<file path="config.mk">
export PLATFORM = ihp-sg13g2
export DESIGN_NAME = sram_bridge
export DESIGN_NICKNAME = d
export VERILOG_FILES = /design/src/rtl/sram_bridge_pkg.sv /design/src/rtl/sram_bridge_uart_buf.sv /design/src/rtl/sram_bridge.sv
export SDC_FILE = /design/constraint.sdc
export NUM_CORES = 1
export LEC_CHECK = 0
export ABC_CLOCK_PERIOD_IN_PS = 2100
export CAP_MARGIN = 30
export CORE_MARGIN = 24
export CORE_UTILIZATION = 45
export DETAILED_ROUTE_END_ITERATION = 6
export DONT_BUFFER_PORTS = 1
export SLEW_MARGIN = 20
export SYNTH_ARGS = -nofsm -noshare
export SYNTH_HDL_FRONTEND = slang
export SYNTH_SLANG_ARGS = --single-unit
</file>
<file path="constraint.sdc">
create_clock -name CLK -period 2.1 [get_ports CLK]
set_input_delay 0.42 -clock CLK [delete_from_list [all_inputs] [get_ports CLK]]
set_output_delay 0.42 -clock CLK [all_outputs]
set_load 0.005 [all_outputs]
</file>
<file path="src/rtl/sram_bridge_pkg.sv">
// sram_bridge_pkg: shared region decode, address map and RAM pin encoding for the SRAM bridge.
package sram_bridge_pkg;

    typedef enum logic [2:0] {R_BASE, R_EXT, R_UDATA, R_USTAT, R_NONE} region_t;

    typedef struct packed {
        logic       ce_n;
        logic       oe_n;
        logic       we_n;
        logic       oe;
        logic [3:0] be_n;
    } ram_ctl_t;

    localparam logic [31:0] BASE_LO      = 32'h0000_0000;
    localparam logic [31:0] EXT_LO       = 32'h0040_0000;
    localparam logic [31:0] RAM_BYTES    = 32'h0040_0000;
    localparam logic [31:0] UART_DATA_PA = 32'h1FD0_03F8;
    localparam logic [31:0] UART_STAT_PA = 32'h1FD0_03FC;
    localparam logic [31:0] KSEG_MASK    = 32'h1FFF_FFFF;

    // Subtract-then-compare keeps the range check free of an always-true lower bound.
    function automatic region_t decode(input logic [31:0] pa);
        return (pa - BASE_LO < RAM_BYTES) ? R_BASE :
               (pa - EXT_LO < RAM_BYTES)  ? R_EXT  :
               (pa == UART_DATA_PA)       ? R_UDATA :
               (pa == UART_STAT_PA)       ? R_USTAT : R_NONE;
    endfunction

    function automatic ram_ctl_t ram_ctl(input logic act, input logic we, input logic [3:0] be);
        return '{ce_n: !act, oe_n: !(act && !we), we_n: !(act && we), oe: act && we,
                 be_n: !act ? 4'hF : we ? ~be : 4'h0};
    endfunction

endpackage

</file>
<file path="src/rtl/sram_bridge_uart_buf.sv">
// uart_buf: one-entry TX and RX holding buffers with ready/valid handshakes toward the UART.
module uart_buf (
    input  logic       clk,
    input  logic       rst_n,
    input  logic       tx_wr,
    input  logic [7:0] tx_wdata,
    input  logic       tx_ready,
    input  logic       rx_rd,
    input  logic       rx_valid,
    input  logic [7:0] rx_data,
    output logic       tx_valid,
    output logic [7:0] tx_data,
    output logic       tx_stall,
    output logic       tx_empty,
    output logic       rx_ack,
    output logic       rx_full,
    output logic [7:0] rx_byte
);

    logic tx_accept, capture;

    // A drain in the same cycle frees the slot, so the write goes in without stalling.
    assign tx_accept = tx_wr & (~tx_valid | tx_ready);
    assign tx_stall  = tx_wr & tx_valid & ~tx_ready;
    assign tx_empty  = ~tx_valid;
    assign capture   = rx_valid & ~rx_full;

    always_ff @(posedge clk or negedge rst_n) begin
        if (!rst_n) begin
            tx_valid <= 1'b0;
            tx_data  <= '0;
            rx_full  <= 1'b0;
            rx_byte  <= '0;
            rx_ack   <= 1'b0;
        end else begin
            tx_valid <= tx_accept | (tx_valid & ~tx_ready);
            if (tx_accept) tx_data <= tx_wdata;
            rx_full  <= capture | (rx_full & ~rx_rd);
            if (capture) rx_byte <= rx_data;
            rx_ack   <= capture;
        end
    end

endmodule

</file>
<file path="src/rtl/sram_bridge.sv">
// sram_bridge: maps the core's fetch and data SRAM ports onto base RAM, ext RAM and UART,
// with kseg translation, base-RAM conflict stalls and one-cycle read return.
module sram_bridge
    import sram_bridge_pkg::*;
(
    input  logic        CLK,
    input  logic        RST,
    input  logic        SRAM_INST_CE,
    input  logic        SRAM_INST_WE,
    input  logic [3:0]  SRAM_INST_BE,
    input  logic [31:0] SRAM_INST_VADDR,
    input  logic [31:0] SRAM_INST_WDATA,
    input  logic        SRAM_DATA_CE,
    input  logic        SRAM_DATA_WE,
    input  logic [3:0]  SRAM_DATA_BE,
    input  logic [31:0] SRAM_DATA_VADDR,
    input  logic [31:0] SRAM_DATA_WDATA,
    output logic [31:0] INST,
    output logic [31:0] DATA,
    output logic        STALL_STR,
    output logic [19:0] BASE_RAM_ADDR,
    output logic [31:0] BASE_RAM_WDATA,
    input  logic [31:0] BASE_RAM_RDATA,
    output logic        BASE_RAM_OE,
    output logic        BASE_RAM_CE_N,
    output logic        BASE_RAM_OE_N,
    output logic        BASE_RAM_WE_N,
    output logic [3:0]  BASE_RAM_BE_N,
    output logic [19:0] EXT_RAM_ADDR,
    output logic [31:0] EXT_RAM_WDATA,
    input  logic [31:0] EXT_RAM_RDATA,
    output logic        EXT_RAM_OE,
    output logic        EXT_RAM_CE_N,
    output logic        EXT_RAM_OE_N,
    output logic        EXT_RAM_WE_N,
    output logic [3:0]  EXT_RAM_BE_N,
    output logic        UART_TX_VALID,
    output logic [7:0]  UART_TX_DATA,
    input  logic        UART_TX_READY,
    input  logic        UART_RX_VALID,
    input  logic [7:0]  UART_RX_DATA,
    output logic        UART_RX_ACK
);

    logic [31:0] i_pa, d_pa, uart_q;
    logic        i_ce, d_ce, conflict, i_fetch, d_rd, tx_wr, rx_rd, tx_stall, tx_empty, rx_full;
    logic [7:0]  rx_byte;
    region_t     i_reg, d_reg, inst_src, data_src;

    // Requests are masked while in reset so every pin and the stall drop immediately.
    assign i_ce  = SRAM_INST_CE & RST;
    assign d_ce  = SRAM_DATA_CE & RST;
    assign i_pa  = SRAM_INST_VADDR & KSEG_MASK;
    assign d_pa  = SRAM_DATA_VADDR & KSEG_MASK;
    assign i_reg = decode(i_pa);
    assign d_reg = decode(d_pa);

    assign conflict = d_ce && d_reg == R_BASE;
    assign i_fetch  = i_ce && i_reg == R_BASE && !conflict;
    assign d_rd     = d_ce && !SRAM_DATA_WE;
    assign tx_wr    = d_ce && SRAM_DATA_WE && d_reg == R_UDATA;
    assign rx_rd    = d_rd && d_reg == R_UDATA;
    assign STALL_STR = conflict | tx_stall;

    assign {BASE_RAM_CE_N, BASE_RAM_OE_N, BASE_RAM_WE_N, BASE_RAM_OE, BASE_RAM_BE_N} =
        ram_ctl(conflict | i_fetch, conflict ? SRAM_DATA_WE : SRAM_INST_WE,
                conflict ? SRAM_DATA_BE : SRAM_INST_BE);
    assign BASE_RAM_ADDR  = conflict ? d_pa[21:2] : i_pa[21:2];
    assign BASE_RAM_WDATA = conflict ? SRAM_DATA_WDATA : SRAM_INST_WDATA;

    assign {EXT_RAM_CE_N, EXT_RAM_OE_N, EXT_RAM_WE_N, EXT_RAM_OE, EXT_RAM_BE_N} =
        ram_ctl(d_ce && d_reg == R_EXT, SRAM_DATA_WE, SRAM_DATA_BE);
    assign EXT_RAM_ADDR  = d_pa[21:2];
    assign EXT_RAM_WDATA = SRAM_DATA_WDATA;

    uart_buf u_uart (
        .clk      (CLK),
        .rst_n    (RST),
        .tx_wr    (tx_wr),
        .tx_wdata (SRAM_DATA_WDATA[7:0]),
        .tx_ready (UART_TX_READY),
        .rx_rd    (rx_rd),
        .rx_valid (UART_RX_VALID),
        .rx_data  (UART_RX_DATA),
        .tx_valid (UART_TX_VALID),
        .tx_data  (UART_TX_DATA),
        .tx_stall (tx_stall),
        .tx_empty (tx_empty),
        .rx_ack   (UART_RX_ACK),
        .rx_full  (rx_full),
        .rx_byte  (rx_byte)
    );

    always_ff @(posedge CLK or negedge RST) begin
        if (!RST) begin
            inst_src <= R_NONE;
            data_src <= R_NONE;
            uart_q   <= '0;
        end else begin
            inst_src <= (i_fetch && !SRAM_INST_WE) ? R_BASE : R_NONE;
            data_src <= d_rd ? d_reg : R_NONE;
            uart_q   <= d_reg == R_USTAT ? {30'h0, rx_full, tx_empty}
                                         : {24'h0, rx_full ? rx_byte : 8'h0};
        end
    end

    assign INST = inst_src == R_BASE ? BASE_RAM_RDATA : '0;
    assign DATA = data_src == R_BASE ? BASE_RAM_RDATA :
                  data_src == R_EXT  ? EXT_RAM_RDATA  :
                  (data_src == R_UDATA || data_src == R_USTAT) ? uart_q : '0;

endmodule

</file>
Word-level counts from Yosys, hierarchy flattened
Index checks and enable logic that the tools add are counted.
{ "word_totals": {"inputBits": 216, "reg_bits": 33, "output_inout_bits": 195, "word_cells": 95} }
{ "op_classes": {"reduce_logical": 28, "mux": 24, "magnitude_cmp": 4, "add_sub_neg": 2, "bitwise": 19, "n_eq_ne": 10} }
{ "op_table": {"columns": ["op", "n"], "rows": [
  ["32-bit two-way mux", 4],
  ["29-bit equality test, second input constant", 4],
  ["32-bit by 23-bit less-than comparator with 1-bit output, second input constant", 2],
  ["29-bit by 23-bit subtractor with 30-bit output, second input constant", 2],
  ["29-bit by 23-bit less-than comparator with 1-bit output, second input constant", 2],
  ["3-bit two-way mux", 10],
  ["8-bit two-way mux", 3],
  ["20-bit two-way mux", 1],
  ["4-bit two-way mux", 5],
  ["1-bit logical AND", 13],
  ["3-bit by 2-bit equality test with 1-bit output, second input constant", 4],
  ["3-bit zero test", 4],
  ["1-bit zero test", 10],
  ["1-bit bitwise AND", 8],
  ["4-bit NOT", 2],
  ["3-bit by 1-bit equality test with 1-bit output, second input constant", 2],
  ["1-bit OR", 5],
  ["1-bit NOT", 4],
  ["1-bit logical OR", 1],
  ["1-bit two-way mux", 1]
]} }

Logic depth before layout (Yosys ltp)
Gate-level depths: netlist of the first run.
{ "logic_depth": {"ltp_word": 12, "depth_mapped": 7, "depth_no_buf": 5} }

Modules after synthesis
A second synthesis of the first run with hierarchy kept.
{ "unflattened": {"hier_cells": 383, "hier_area_um2": 5231.8} }
{ "by_module_without_submodules": {"columns": ["mod", "cells_each", "seq_area_each_um2", "n_inst", "area_each_um2"], "rows": [
  ["sram_bridge", 338, 587.9, 1, 3920.0],
  ["uart_buf", 45, 930.8, 1, 1311.8]
]} }

Worst setup path after synthesis of the first run
OpenSTA, ideal clock, no wires.
{ "synth_timing": {"kind": "input -> output", "startpoint": "input SRAM_DATA_VADDR[27]", "endpoint": "output BASE_RAM_WDATA[30]", "path_slack_ps": 248, "path_stages": 7, "arrival_time_ps": 1432, "cell_sequence": "nor4_1 and4_1 nor2b_1 buf_1 buf_2 buf_1 mux2_1"} }
{ "synth_between": {"elab_chain_cells": 8, "word_cells_on_any_way": 12, "cone_classes": "add/sub: 1; order compare: 2; eq/ne: 2; mux: 5; reduce/logical: 2"} }
{ "synth_rtl": {"columns": ["element", "line_no", "source"], "rows": [
  ["from (decl)", "sram_bridge.sv:16", "input logic [31:0] SRAM_DATA_VADDR,"],
  ["branches (longest 4 deep; another with 32-bit by 23-bit less-than comparator with 1-bit output)", null, null],
  ["3-bit two-way mux (*)", "sram_bridge_pkg.sv:23", "return (pa - BASE_LO < RAM_BYTES) ? R_BASE :"],
  ["3-bit zero test (*)", "sram_bridge.sv:58", "assign conflict = d_ce && d_reg == R_BASE;"],
  ["1-bit logical AND (*)", "sram_bridge.sv:58", null],
  ["32-bit two-way mux (*)", "sram_bridge.sv:69", "assign BASE_RAM_WDATA = conflict ? SRAM_DATA_WDATA : SRAM_INST_WDATA;"],
  ["to (decl)", "sram_bridge.sv:22", "output logic [31:0] BASE_RAM_WDATA,"]
]} }
Mark *: on every way between the ends.

Worst setup path in the final report of the first run
{ "layout_timing": {"startpoint": "input SRAM_DATA_VADDR[27]", "endpoint": "output BASE_RAM_WDATA[15]"} }
Same word-level chain as after synthesis.

==> results of run 1 <==
[path summary, 6_finish.rpt]
check / from / endpoint / depth (start not counted)
max reg2reg: u_uart.tx_valid / u_uart.tx_data[1] / 5
min reg2reg: u_uart.rx_byte[4] / uart_q[4] / 1
max in group asynchronous: RST / u_uart.tx_data[3] / 0
min in group asynchronous: RST / uart_q[4] / 0
min: SRAM_INST_WE / inst_src[2] / 1
max: SRAM_DATA_VADDR[27] / BASE_RAM_WDATA[15] / 7
[power by group]
group / total (µW) / switching, µW / internal [µW]
logic: 77.2 / 34.4 / 42.8
clock network: 290 / 132 / 158
registers: 812 / 3.36 / 809
total: 1180 / 169 / 1010
[final cells by class]
class,count,area share [%]
Clock buffer,9,2.56
Clock inverter,1,0.106
Inverter,37,3.94
Multi-Input combinational cell,237,57.8
Sequential cell,31,29.7
Timing Repair Buffer,31,5.93
[critical path, stage by stage]
cell	delay, ps
nor4_1	190
and4_1	210
nor2b_2	150
buf_8	110
buf_2	130
buf_1	150
mux2_1	200
[logic make-up after synthesis]
family,count (synthesis)
buffers and inverters,112
multiplexers,76
flip-flops,31
AND/OR/NAND/NOR,124
AO/OA/AOI/OAI,37
[sequential cells by signal, indices dropped and copies added, names as in the netlist]
name and count:
data_src 3, inst_src 1, u_uart.rx_ack 1, u_uart.rx_byte 8
u_uart.rx_full 1, u_uart.tx_data 8, u_uart.tx_valid 1, uart_q 8
[cell usage in the layout (no fill, tap or decap), types with 2 or more instances in the layout]
| master | count |
|---|---|
| buf_2 | 3 |
| nor3_1 | 17 |
| o21ai_1 | 2 |
| nand2_1 | 11 |
| buf_8 | 4 |
| nor4_2 | 5 |
| buf_4 | 10 |
| and3_1 | 6 |
| a22oi_1 | 24 |
| nor2b_1 | 10 |
| or2_1 | 4 |
| nand4_1 | 2 |
| a21o_1 | 2 |
| inv_1 | 38 |
| nand2b_1 | 8 |
| a21oi_1 | 9 |
| nor2_1 | 17 |
| mux2_1 | 75 |
| nor4_1 | 3 |
| buf_1 | 23 |
| nand3_1 | 2 |
| and2_1 | 34 |
| dfrbpq_1 | 31 |
[per-layer routing]
metal   up-vias  wire (µm)  track usage [%]  share of wire, %
Metal1     1177          -                -                 -
Metal2     1259       8700             22.4                46
Metal3       49      10100             17.9                53
Metal4        0        191            0.113               1.0
Metal5        -          0                0                 0
[metrics by stage]
step	setup slack, ps	utilization (%)	cell area (µm²)
2_1_floorplan	248	-	5220
4_1_cts	40.3	46.6	5110
6_report	103	46.6	5110
3_5_place_dp	44.3	45.3	4970
3_3_place_gp	44.6	45.3	4970
5_1_grt	18.9	46.6	5110
==> impl_table.tex, run 1 <==
\begin{tabular}{lr}
\hline
Metric & Value \\
\hline
\multicolumn{2}{l}{\textbf{Critical path}} \\
\quad Data required, critical path & 1680 ps \\
\quad Type of the setup path with the least slack & input pin to output port \\
\quad Sort of element at the start of the critical path & input pin \\
\quad Biggest fanout along the worst timing path & 8 \\
\quad Arrival time at the worst endpoint & approximately 1600 ps \\
\quad Kind of capture point of the worst setup path & output port \\
\quad Flop2flop setup slack & 1050 ps \\
\multicolumn{2}{l}{\textbf{Yosys}} \\
\quad Synth Register Bits & 31 \\
\quad Sequential share of the synthesized area & between 20\% and 30\% \\
\quad Most frequent cell after synthesis & mux2\_1 \\
\quad Synth top cells by count & mux2\_1, buf\_1, inv\_1, and2\_1, dfrbpq\_1 \\
\quad Primary FF master, synth & dfrbpq\_1 \\
\quad Compound-cell area share of the yosys netlist & around 7.4\% \\
\quad Area contributors post-synth & dfrbpq\_1, mux2\_1, buf\_1 \\
\quad Warnings from Yosys & 1 \\
\quad Library cell with the largest summed area after synthesis & dfrbpq\_1 \\
\quad Count of unique library cells instantiated by Yosys & 26 \\
\quad Synthesized net count & approximately 600 \\
\quad Area share of the largest cell type after synthesis & $\sim$29\% \\
\quad Xor/xnor cell area share of the yosys netlist & 0\% \\
\quad Simple-gate area share of the yosys netlist & 22.7\% \\
\quad Synthesized area per cell & 13.7 µm² \\
\quad Post-synthesis instance area & around 0.0052 mm² \\
\quad Main combinational cell family by area after synthesis & multiplexers \\
\quad Cell count after synthesis & 380 \\
\quad Share of synthesized area spent on multiplexers & a little over a quarter \\
\multicolumn{2}{l}{\textbf{Clocking}} \\
\quad Worst-case clock buffer depth & 2 \\
\quad Clk Latency, worst-skew pair & roughly 220 ps \\
\quad CTS hold repair buffers & 0 \\
\quad Number of buffers inserted during clock tree synthesis & 9 \\
\quad TritonCTS clock tree & built \\
\quad Number of H-tree levels & 3 \\
\quad Register clock-pin slew on the reported worst setup and hold paths & around 40 ps \\
\quad Buffers inserted during post-CTS setup optimization & 0 \\
\quad Quantity of gates resized following cts & 0 \\
\quad CTS sink cnt & 31 \\
\quad Clk root buf & buf\_4 \\
\multicolumn{2}{l}{\textbf{GRT}} \\
\quad Wire length of the first global-routing pass & between 20 and 30 mm \\
\quad Gr ovfl total & 0 \\
\quad Pin count of the biggest net entering global routing & 36 \\
\quad GRT Util Overall & under 10\% \\
\quad Number of global-route vias before repair & 2736 \\
\quad Antenna violations before repair & 0 \\
\multicolumn{2}{l}{\textbf{Power}} \\
\quad Max rail drop VDD & around 1.1 mV \\
\quad Power density relative to cell area & roughly 230 mW/mm² \\
\quad Lkg Pwr & 0.391 µW \\
\quad Final Total Pwr & $\sim$1200 µW \\
\multicolumn{2}{l}{\textbf{STA}} \\
\quad Shortest clock period the worst path allows after layout & roughly 2000 ps \\
\quad Count of endpoints failing hold in the final timing report & 0 \\
\quad Achievable frequency & around 500 MHz \\
\quad Final number of max-transition violations & 0 \\
\quad Tightest Pin Transition & approximately 490 ps \\
\quad Worst slack on hold paths & approximately 280 ps \\
\quad Final number of setup-violating endpoints & 0 \\
\quad Ratio of final minimum period to clock period & approximately 95\% \\
\quad Max-fanout violation count & 0 \\
\quad Clock tree skew after final layout & $\sim$3.9 ps \\
\quad Worst relative slew slack & 80.3\% \\
\quad Setup repair after global routing missed its margin & no \\
\quad Setup TNS after final layout & 0 ps \\
\multicolumn{2}{l}{\textbf{Layout}} \\
\quad Ratio of cells with drive above 1 in the final layout & 7.80\% \\
\quad Total area of multi-input combinational cells & 0.00295 mm² \\
\quad Area growth syn-to-layout & -2.05\% \\
\quad Antenna diode instance count & 0 \\
\quad FF/Latch Area & about 0.0015 mm² \\
\quad Non-filler instance count after layout & around 350 \\
\quad Filler cell count in the final layout & $\sim$650 \\
\quad Post-layout net count & 563 \\
\multicolumn{2}{l}{\textbf{Status}} \\
\quad Result of the run & completed \\
\multicolumn{2}{l}{\textbf{Detailed routing}} \\
\quad Starting DRC count in detailed routing & between 100 and 150 \\
\quad Total wire length after detailed routing & between 15 and 20 mm \\
\quad Total iterations of the first detailed-routing run & 4 \\
\quad Final antenna-violating net count & 0 \\
\quad Via total after detailed routing & 2485 \\
\quad Post-detailed-route wirelength per cell & 54.8 µm \\
\quad DRC violation count after routing & 0 \\
\quad Via density & just over 7 \\
\multicolumn{2}{l}{\textbf{Floorplan}} \\
\quad Number of ports placed on the die boundary & slightly above 400 \\
\quad Overall die height & approximately 160 µm \\
\quad Die Width & $\sim$160 µm \\
\quad Initial core utilization & approximately 48\% \\
\quad Standard-cell rows & 27 \\
\quad Full die area & $\sim$0.024 mm² \\
\quad Placeable core region & approximately 0.011 mm² \\
\quad Num tapcells & 0 \\
\multicolumn{2}{l}{\textbf{Run}} \\
\quad Total of max-cap violations & 0 \\
\multicolumn{2}{l}{\textbf{Placement}} \\
\quad Cell Count Post-Placement & around 340 \\
\quad DP Wirelength & about 17 mm \\
\quad Number of buffers inserted by port buffering & 0 \\
\quad Routability Congestion & 0.734 \\
\multicolumn{2}{l}{\textbf{Worst hold path}} \\
\quad Kind of path behind the tightest hold check & input pin to register \\
\hline
\end{tabular}
No activity file was read; power rests on OpenSTA's default activity.
==> inputs of run 2 (changes only) <==
--- a/config.mk
+++ b/config.mk
@@ -7,7 +7,7 @@
 export LEC_CHECK = 0
 export ABC_CLOCK_PERIOD_IN_PS = 2100
 export CAP_MARGIN = 30
-export CORE_MARGIN = 24
+export CORE_MARGIN = 20
 export CORE_UTILIZATION = 45
 export DETAILED_ROUTE_END_ITERATION = 6
 export DONT_BUFFER_PORTS = 1
==> run 2 against run 1 <==
First-iteration DRC count decreased by 20%; final area rose by 0.18%; sequential power about the same; clock-buffer cell count unchanged; worst setup slack improved by 59 ps; die area shrank 10%; sequential cell count did not move; critical path depth rose by 1; core utilization is 0.083 points higher; final cell count increased by 0.29%; worst hold slack got worse by 1.0 ps; register-to-register slack better by 30 ps; critical endpoint is now BASE_RAM_BE_N[1]; largest cell class unchanged; largest power group unchanged.
==> impl_table.tex, run 2 (synthesis results as in run 1) <==
\begin{tabular}{lr}
\hline
Metric & Value \\
\hline
\multicolumn{2}{l}{\textbf{Layout}} \\
\quad Commonest cells after routing, fill and taps aside & mux2\_1, inv\_1, and2\_1 (unchanged) \\
\quad Post-layout net count & 564 (was 563) \\
\quad FF/Latch Area & 0.00152 mm² (unchanged) \\
\quad Area growth syn-to-layout & -1.88\% (was -2.05\%) \\
\quad Non-filler instance count after layout & 347 (was 346) \\
\quad Most frequent standard cell in the layout excluding fill and tap cells & mux2\_1 (unchanged) \\
\quad Filler cell count in the final layout & 635 (was 651) \\
\quad Antenna diode instance count & 0 (unchanged) \\
\quad Biggest regs & u\_uart.rx\_byte: 8 flops, u\_uart.tx\_data: 8 flops, uart\_q: 8 flops (unchanged) \\
\quad Ratio of cells with drive above 1 in the final layout & 7.49\% (was 7.80\%) \\
\quad Total area of multi-input combinational cells & 0.00296 mm² (was 0.00295 mm²) \\
\multicolumn{2}{l}{\textbf{Status}} \\
\quad Result of the run & completed (unchanged) \\
\multicolumn{2}{l}{\textbf{Floorplan}} \\
\quad Die Width & 148 µm (was 156 µm) \\
\quad Number of ports placed on the die boundary & 411 (unchanged) \\
\quad Overall die height & 148 µm (was 156 µm) \\
\quad Standard-cell rows & 27 (unchanged) \\
\quad Full die area & 0.0218 mm² (was 0.0242 mm²) \\
\quad Num tapcells & 0 (unchanged) \\
\quad Placeable core region & 0.0110 mm² (unchanged) \\
\quad Initial core utilization & 47.6\% (unchanged) \\
\multicolumn{2}{l}{\textbf{GRT}} \\
\quad Antenna violations before repair & 0 (unchanged) \\
\quad Pin count of the biggest net entering global routing & 36 (unchanged) \\
\quad Number of global-route vias before repair & 2542 (was 2736) \\
\quad Wire length of the first global-routing pass & 23.1 mm (was 25.2 mm) \\
\quad Gr ovfl total & 0 (unchanged) \\
\quad GRT Util Overall & 10.1\% (was 9.98\%) \\
\multicolumn{2}{l}{\textbf{STA}} \\
\quad Ratio of final minimum period to clock period & 92.3\% (was 95.1\%) \\
\quad Final number of max-transition violations & 0 (unchanged) \\
\quad Shortest clock period the worst path allows after layout & 1940 ps (was 2000 ps) \\
\quad Max-fanout violation count & 0 (unchanged) \\
\quad Final number of setup-violating endpoints & 0 (unchanged) \\
\quad Count of endpoints failing hold in the final timing report & 0 (unchanged) \\
\quad Setup TNS after final layout & 0 ps (unchanged) \\
\quad Setup repair after global routing missed its margin & no (unchanged) \\
\quad Setup WS post-layout & 162 ps (was 103 ps) \\
\quad Clock tree skew after final layout & 3.86 ps (was 3.90 ps) \\
\quad Achievable frequency & 516 MHz (was 501 MHz) \\
\quad Worst relative slew slack & 91.3\% (was 80.3\%) \\
\quad Tightest Pin Transition & 218 ps (was 493 ps) \\
\multicolumn{2}{l}{\textbf{Placement}} \\
\quad Routability Congestion & 0.746 (was 0.734) \\
\quad Cell Count Post-Placement & 337 (was 336) \\
\quad DP Wirelength & 15.4 mm (was 17.0 mm) \\
\quad Number of buffers inserted by port buffering & 0 (unchanged) \\
\quad Post-Place Worst Slack & 101 ps (was 44.3 ps) \\
\multicolumn{2}{l}{\textbf{Power}} \\
\quad Lkg Pwr & 0.391 µW (about the same) \\
\quad Power density relative to cell area & 229 mW/mm² (was 231 mW/mm²) \\
\quad Max rail drop VDD & 1.61 mV (was 1.10 mV) \\
\multicolumn{2}{l}{\textbf{Detailed routing}} \\
\quad Starting DRC count in detailed routing & 97 (was 122) \\
\quad Routed length on Metal2 & 7.82 mm (was 8.70 mm) \\
\quad Final antenna-violating net count & 0 (unchanged) \\
\quad DRC violation count after routing & 0 (unchanged) \\
\quad Total wire length after detailed routing & 17.2 mm (was 19.0 mm) \\
\quad Metal4 wire length & 387 µm (was 191 µm) \\
\quad Via total after detailed routing & 2452 (was 2485) \\
\quad Post-detailed-route wirelength per cell & 49.6 µm (was 54.8 µm) \\
\quad Routed length on Metal3 & 8.99 mm (was 10.1 mm) \\
\quad Total iterations of the first detailed-routing run & 4 (unchanged) \\
\quad Via density & 7.07 (was 7.18) \\
\multicolumn{2}{l}{\textbf{Critical path}} \\
\quad Arrival time at the worst endpoint & 1520 ps (was 1580 ps) \\
\quad Sort of element at the start of the critical path & input pin (unchanged) \\
\quad Kind of capture point of the worst setup path & output port (unchanged) \\
\quad Worst-path cell with the longest stage delay & and4\_1 (unchanged) \\
\quad Data required, critical path & 1680 ps (about the same) \\
\quad Cell Chain, Critical Path & nor4\_2, and4\_1, nor2b\_1, buf\_4, buf\_4, buf\_1, nor3\_1, a21oi\_1 (was nor4\_1, and4\_1, nor2b\_2, buf\_8, buf\_2, buf\_1, mux2\_1) \\
\quad Type of the setup path with the least slack & input pin to output port (unchanged) \\
\quad Max stage delay on crit path & 190 ps (was 210 ps) \\
\quad Biggest fanout along the worst timing path & 8 (unchanged) \\
\quad Cell repeated most along the worst path & buf\_4 \\
\multicolumn{2}{l}{\textbf{Clocking}} \\
\quad Number of H-tree levels & 3 (unchanged) \\
\quad Clk Latency, worst-skew pair & 210 ps (was 220 ps) \\
\quad Clk root buf & buf\_4 (unchanged) \\
\quad Number of buffers inserted during clock tree synthesis & 9 (unchanged) \\
\quad Buffers inserted during post-CTS setup optimization & 0 (unchanged) \\
\quad CTS hold repair buffers & 0 (unchanged) \\
\quad Register clock-pin slew on the reported worst setup and hold paths & 40 ps (about the same) \\
\quad Quantity of gates resized following cts & 0 (unchanged) \\
\quad Worst-case clock buffer depth & 2 (unchanged) \\
\quad TritonCTS clock tree & built (unchanged) \\
\quad CTS sink cnt & 31 (unchanged) \\
\multicolumn{2}{l}{\textbf{Run}} \\
\quad Total of max-cap violations & 0 (unchanged) \\
\multicolumn{2}{l}{\textbf{Worst hold path}} \\
\quad Kind of path behind the tightest hold check & register to register (was input pin to register) \\
\hline
\end{tabular}
[run 2: per-stage QoR]
stage / hold WS [ps] / utilization (%) / total power (µW) / instance area (µm²)
final: 278 / 46.7 / 1170 / 5120
after detailed placement: 275 / 45.3 / 896 / 4980
after global placement: 276 / 45.3 / 896 / 4980
after CTS: 280 / 46.6 / 1190 / 5110
after floorplan: 264 / - / 905 / 5220
after global routing: 271 / 46.7 / 1220 / 5120
[run 2: worst max-delay path, delay by kind of cell]
family,cells,cell delay [ps]
buf+inv,3,440
compound gates,1,120
simple gates,4,550
[run 2: metal layers]
layer   GRT usage [%]  part of all wire [%]  vias up
Metal5              0                 0.029        -
Metal4          0.812                   2.2        2
Metal3           17.4                    52       53
Metal2           22.8                    45     1213
Metal1              -                     -     1184
[run 2: path summary, 6_finish.rpt]
check                                    startpoint                 to  slack (ps)  cells after the start
worst max-delay path            SRAM_DATA_VADDR[27]   BASE_RAM_BE_N[1]         160                      8
worst min-delay path              u_uart.rx_byte[3]          uart_q[3]         280                      1
worst max register to register      u_uart.tx_valid  u_uart.tx_data[0]        1080                      5
worst min register to register    u_uart.rx_byte[3]          uart_q[3]         280                      1
max in group asynchronous                       RST  u_uart.tx_data[5]        1760                      0
min in group asynchronous                       RST          uart_q[3]         310                      0
[run 2: cell type report]
type | count | share of cell area, %
clock buffers | 9 | 2.55
clock inverters | 1 | 0.106
inverters | 37 | 3.93
multi-input cells | 237 | 57.8
flip-flops and latches | 31 | 29.6
repair buffers | 32 | 5.95
[run 2: power breakdown]
part | internal, µW | total [µW] | switching, µW
sequential | 809 | 812 | 3.37
clock | 158 | 286 | 128
combinational | 42.9 | 75.6 | 32.7
total | 1010 | 1170 | 164
==> inputs of run 3 (changes only) <==
--- a/config.mk
+++ b/config.mk
@@ -5,12 +5,13 @@
 export SDC_FILE = /design/constraint.sdc
 export NUM_CORES = 1
 export LEC_CHECK = 0
-export ABC_CLOCK_PERIOD_IN_PS = 2100
+export ABC_CLOCK_PERIOD_IN_PS = 2400
 export CAP_MARGIN = 30
 export CORE_MARGIN = 20
 export CORE_UTILIZATION = 45
 export DETAILED_ROUTE_END_ITERATION = 6
 export DONT_BUFFER_PORTS = 1
+export PLACE_DENSITY = 0.62
 export SLEW_MARGIN = 20
 export SYNTH_ARGS = -nofsm -noshare
 export SYNTH_HDL_FRONTEND = slang
==> constraint.sdc (replaced) <==
create_clock -name CLK -period 2.4 [get_ports CLK]
set_input_delay 0.48 -clock CLK [delete_from_list [all_inputs] [get_ports CLK]]
set_output_delay 0.48 -clock CLK [all_outputs]
set_load 0.005 [all_outputs]
==> run 3 against run 2 <==
Register-to-register slack improved by 190 ps; wire length shrank 0.50%; sequential share of layout area rose by 0.28 points; power down 12%; clock skew fell by 1.1 ps; final area fell by 0.92%; final cell count fell by 0.58%; global-route usage is 0.15 points lower; worst setup slack improved by 18 ps; largest cell class unchanged; highest routed layer is now Metal4.
==> impl_table.tex, run 3 (synthesis results as in run 1) <==
\begin{tabular}{lr}
\hline
Metric & Value \\
\hline
\multicolumn{2}{l}{\textbf{Clocking}} \\
\quad CTS hold repair buffers & 0 (unchanged) \\
\quad Clk root buf & buf\_4 (unchanged) \\
\quad Number of H-tree levels & 3 (unchanged) \\
\quad Clk Latency, worst-skew pair & 220 ps (was 210 ps) \\
\quad TritonCTS clock tree & built (unchanged) \\
\quad Worst-case clock buffer depth & 2 (unchanged) \\
\quad Register clock-pin slew on the reported worst setup and hold paths & 30 ps (was 40 ps) \\
\quad Buffers inserted during post-CTS setup optimization & 0 (unchanged) \\
\quad Quantity of gates resized following cts & 0 (unchanged) \\
\quad Number of buffers inserted during clock tree synthesis & 9 (unchanged) \\
\quad CTS sink cnt & 31 (unchanged) \\
\multicolumn{2}{l}{\textbf{STA}} \\
\quad Achievable frequency & 451 MHz \\
\quad Clock tree skew after final layout & 2.81 ps (was 3.86 ps) \\
\quad Ratio of final minimum period to clock period & between 90 and 100\% \\
\quad Setup WS post-layout & 180 ps (was 162 ps) \\
\quad Worst slack on hold paths & 285 ps (was 278 ps) \\
\quad Count of endpoints failing hold in the final timing report & 0 (unchanged) \\
\quad Shortest clock period the worst path allows after layout & between 2000 and 2500 ps \\
\quad Worst relative slew slack & 80.3\% (was 91.3\%) \\
\quad Tightest Pin Transition & 494 ps (was 218 ps) \\
\quad Final number of setup-violating endpoints & 0 (unchanged) \\
\quad Final number of max-transition violations & 0 (unchanged) \\
\quad Setup TNS after final layout & 0 ps (unchanged) \\
\quad Setup repair after global routing missed its margin & no (unchanged) \\
\quad Max-fanout violation count & 0 (unchanged) \\
\multicolumn{2}{l}{\textbf{Placement}} \\
\quad Number of buffers inserted by port buffering & 0 (unchanged) \\
\quad Routability Congestion & 0.733 (was 0.746) \\
\quad Post-placement cell area & 0.00494 mm² (was 0.00498 mm²) \\
\quad Post-Place Worst Slack & 176 ps (was 101 ps) \\
\quad DP Wirelength & 15.3 mm (was 15.4 mm) \\
\multicolumn{2}{l}{\textbf{Layout}} \\
\quad Biggest regs & u\_uart.rx\_byte: 8 flops, u\_uart.tx\_data: 8 flops, uart\_q: 8 flops (unchanged) \\
\quad Area of all placed cells without fillers & 0.00507 mm² (was 0.00512 mm²) \\
\quad Area growth syn-to-layout & -2.78\% (was -1.88\%) \\
\quad Antenna diode instance count & 0 (unchanged) \\
\quad Ratio of cells with drive above 1 in the final layout & 6.38\% (was 7.49\%) \\
\quad Post-layout net count & 562 (was 564) \\
\quad Most frequent standard cell in the layout excluding fill and tap cells & mux2\_1 (unchanged) \\
\quad Commonest cells after routing, fill and taps aside & mux2\_1, inv\_1, and2\_1 (unchanged) \\
\quad Final core utilization & 46.2\% (was 46.7\%) \\
\multicolumn{2}{l}{\textbf{Power}} \\
\quad Power density relative to cell area & 203 mW/mm² (was 229 mW/mm²) \\
\quad Lkg Pwr & 0.390 µW (was 0.391 µW) \\
\quad Max rail drop VDD & 1.69 mV (was 1.61 mV) \\
\multicolumn{2}{l}{\textbf{Run}} \\
\quad Total of max-cap violations & 0 (unchanged) \\
\multicolumn{2}{l}{\textbf{Detailed routing}} \\
\quad Via density & 7.10 (was 7.07) \\
\quad Via total after detailed routing & 2450 (was 2452) \\
\quad Final antenna-violating net count & 0 (unchanged) \\
\quad Total iterations of the first detailed-routing run & 4 (unchanged) \\
\quad Post-detailed-route wirelength per cell & 49.6 µm (about the same) \\
\quad Starting DRC count in detailed routing & 181 (was 97) \\
\quad Total wire length after detailed routing & 17.1 mm (was 17.2 mm) \\
\quad DRC violation count after routing & 0 (unchanged) \\
\multicolumn{2}{l}{\textbf{GRT}} \\
\quad Antenna violations before repair & 0 (unchanged) \\
\quad GRT Util Overall & 9.93\% (was 10.1\%) \\
\quad Pin count of the biggest net entering global routing & 36 (unchanged) \\
\quad Gr ovfl total & 0 (unchanged) \\
\quad Number of global-route vias before repair & 2597 (was 2542) \\
\quad Wire length of the first global-routing pass & 23.0 mm (was 23.1 mm) \\
\multicolumn{2}{l}{\textbf{Floorplan}} \\
\quad Initial core utilization & 47.6\% (unchanged) \\
\quad Number of ports placed on the die boundary & 411 (unchanged) \\
\quad Overall die height & 148 µm (unchanged) \\
\quad Standard-cell rows & 27 (unchanged) \\
\quad Num tapcells & 0 (unchanged) \\
\quad Full die area & 0.0218 mm² (unchanged) \\
\quad Placeable core region & 0.0110 mm² (unchanged) \\
\quad Die Width & 148 µm (unchanged) \\
\multicolumn{2}{l}{\textbf{Critical path}} \\
\quad Biggest fanout along the worst timing path & 8 (unchanged) \\
\quad Kind of capture point of the worst setup path & output port (unchanged) \\
\quad Arrival time at the worst endpoint & 1740 ps (was 1520 ps) \\
\quad Sort of element at the start of the critical path & input pin (unchanged) \\
\quad Type of the setup path with the least slack & input pin to output port (unchanged) \\
\quad Data required, critical path & 1920 ps (was 1680 ps) \\
\multicolumn{2}{l}{\textbf{Worst hold path}} \\
\quad Kind of path behind the tightest hold check & register to register (unchanged) \\
\multicolumn{2}{l}{\textbf{Status}} \\
\quad Result of the run & completed (unchanged) \\
\hline
\end{tabular}
==> run 3: cell count changes in the layout (fill, tap and decap cells not counted), sizes merged <==
cell  before  now
buf       41   39
==> run 3: power by group <==
group	total (µW)	internal, µW	switching (µW)
Sequential	710	707	2.99
Clock	253	138	114
Combinational	65.6	37.4	28.3
Total	1030	883	146
==> run 3: area by class of cell <==
class	instances	area [µm²]
Fill cell	670	5900
Multi-Input combinational cell	237	2950
Sequential cell	31	1520
Timing Repair Buffer	30	269
Inverter	37	201
Clock buffer	9	131
Clock inverter	1	5.44
==> run 3: per-stage QoR <==
step                      cells  power (µW)
after floorplan             380         792
after global placement      335         783
after detailed placement    335         783
after CTS                   345        1040
after global routing        345        1060
final                       345        1030
==> run 3: worst max-delay path: stages <==
cell     delay, ps
nor4_1         190
and4_1         210
nor2b_1        150
buf_8          120
buf_1          190
buf_2          200
mux2_1         210
==> run 3: final timing paths <==
check	slack, ps	endpoint	from	cells past startpoint
setup / recovery	180	BASE_RAM_WDATA[9]	SRAM_DATA_VADDR[27]	7
setup reg to reg	1270	u_uart.tx_data[4]	u_uart.tx_valid	4
min in group asynchronous	360	u_uart.rx_ack	RST	0
hold / removal	290	uart_q[6]	u_uart.rx_byte[6]	1
hold reg to reg	290	uart_q[6]	u_uart.rx_byte[6]	1
max in group asynchronous	2010	u_uart.tx_data[2]	RST	0
==> run 3: per-layer routing <==
layer	track usage, %	wire (µm)	vias to the layer above
Metal5	0	0	-
Metal4	0.513	346	0
Metal3	17.6	9020	55
Metal2	22.1	7750	1219
Metal1	-	-	1176
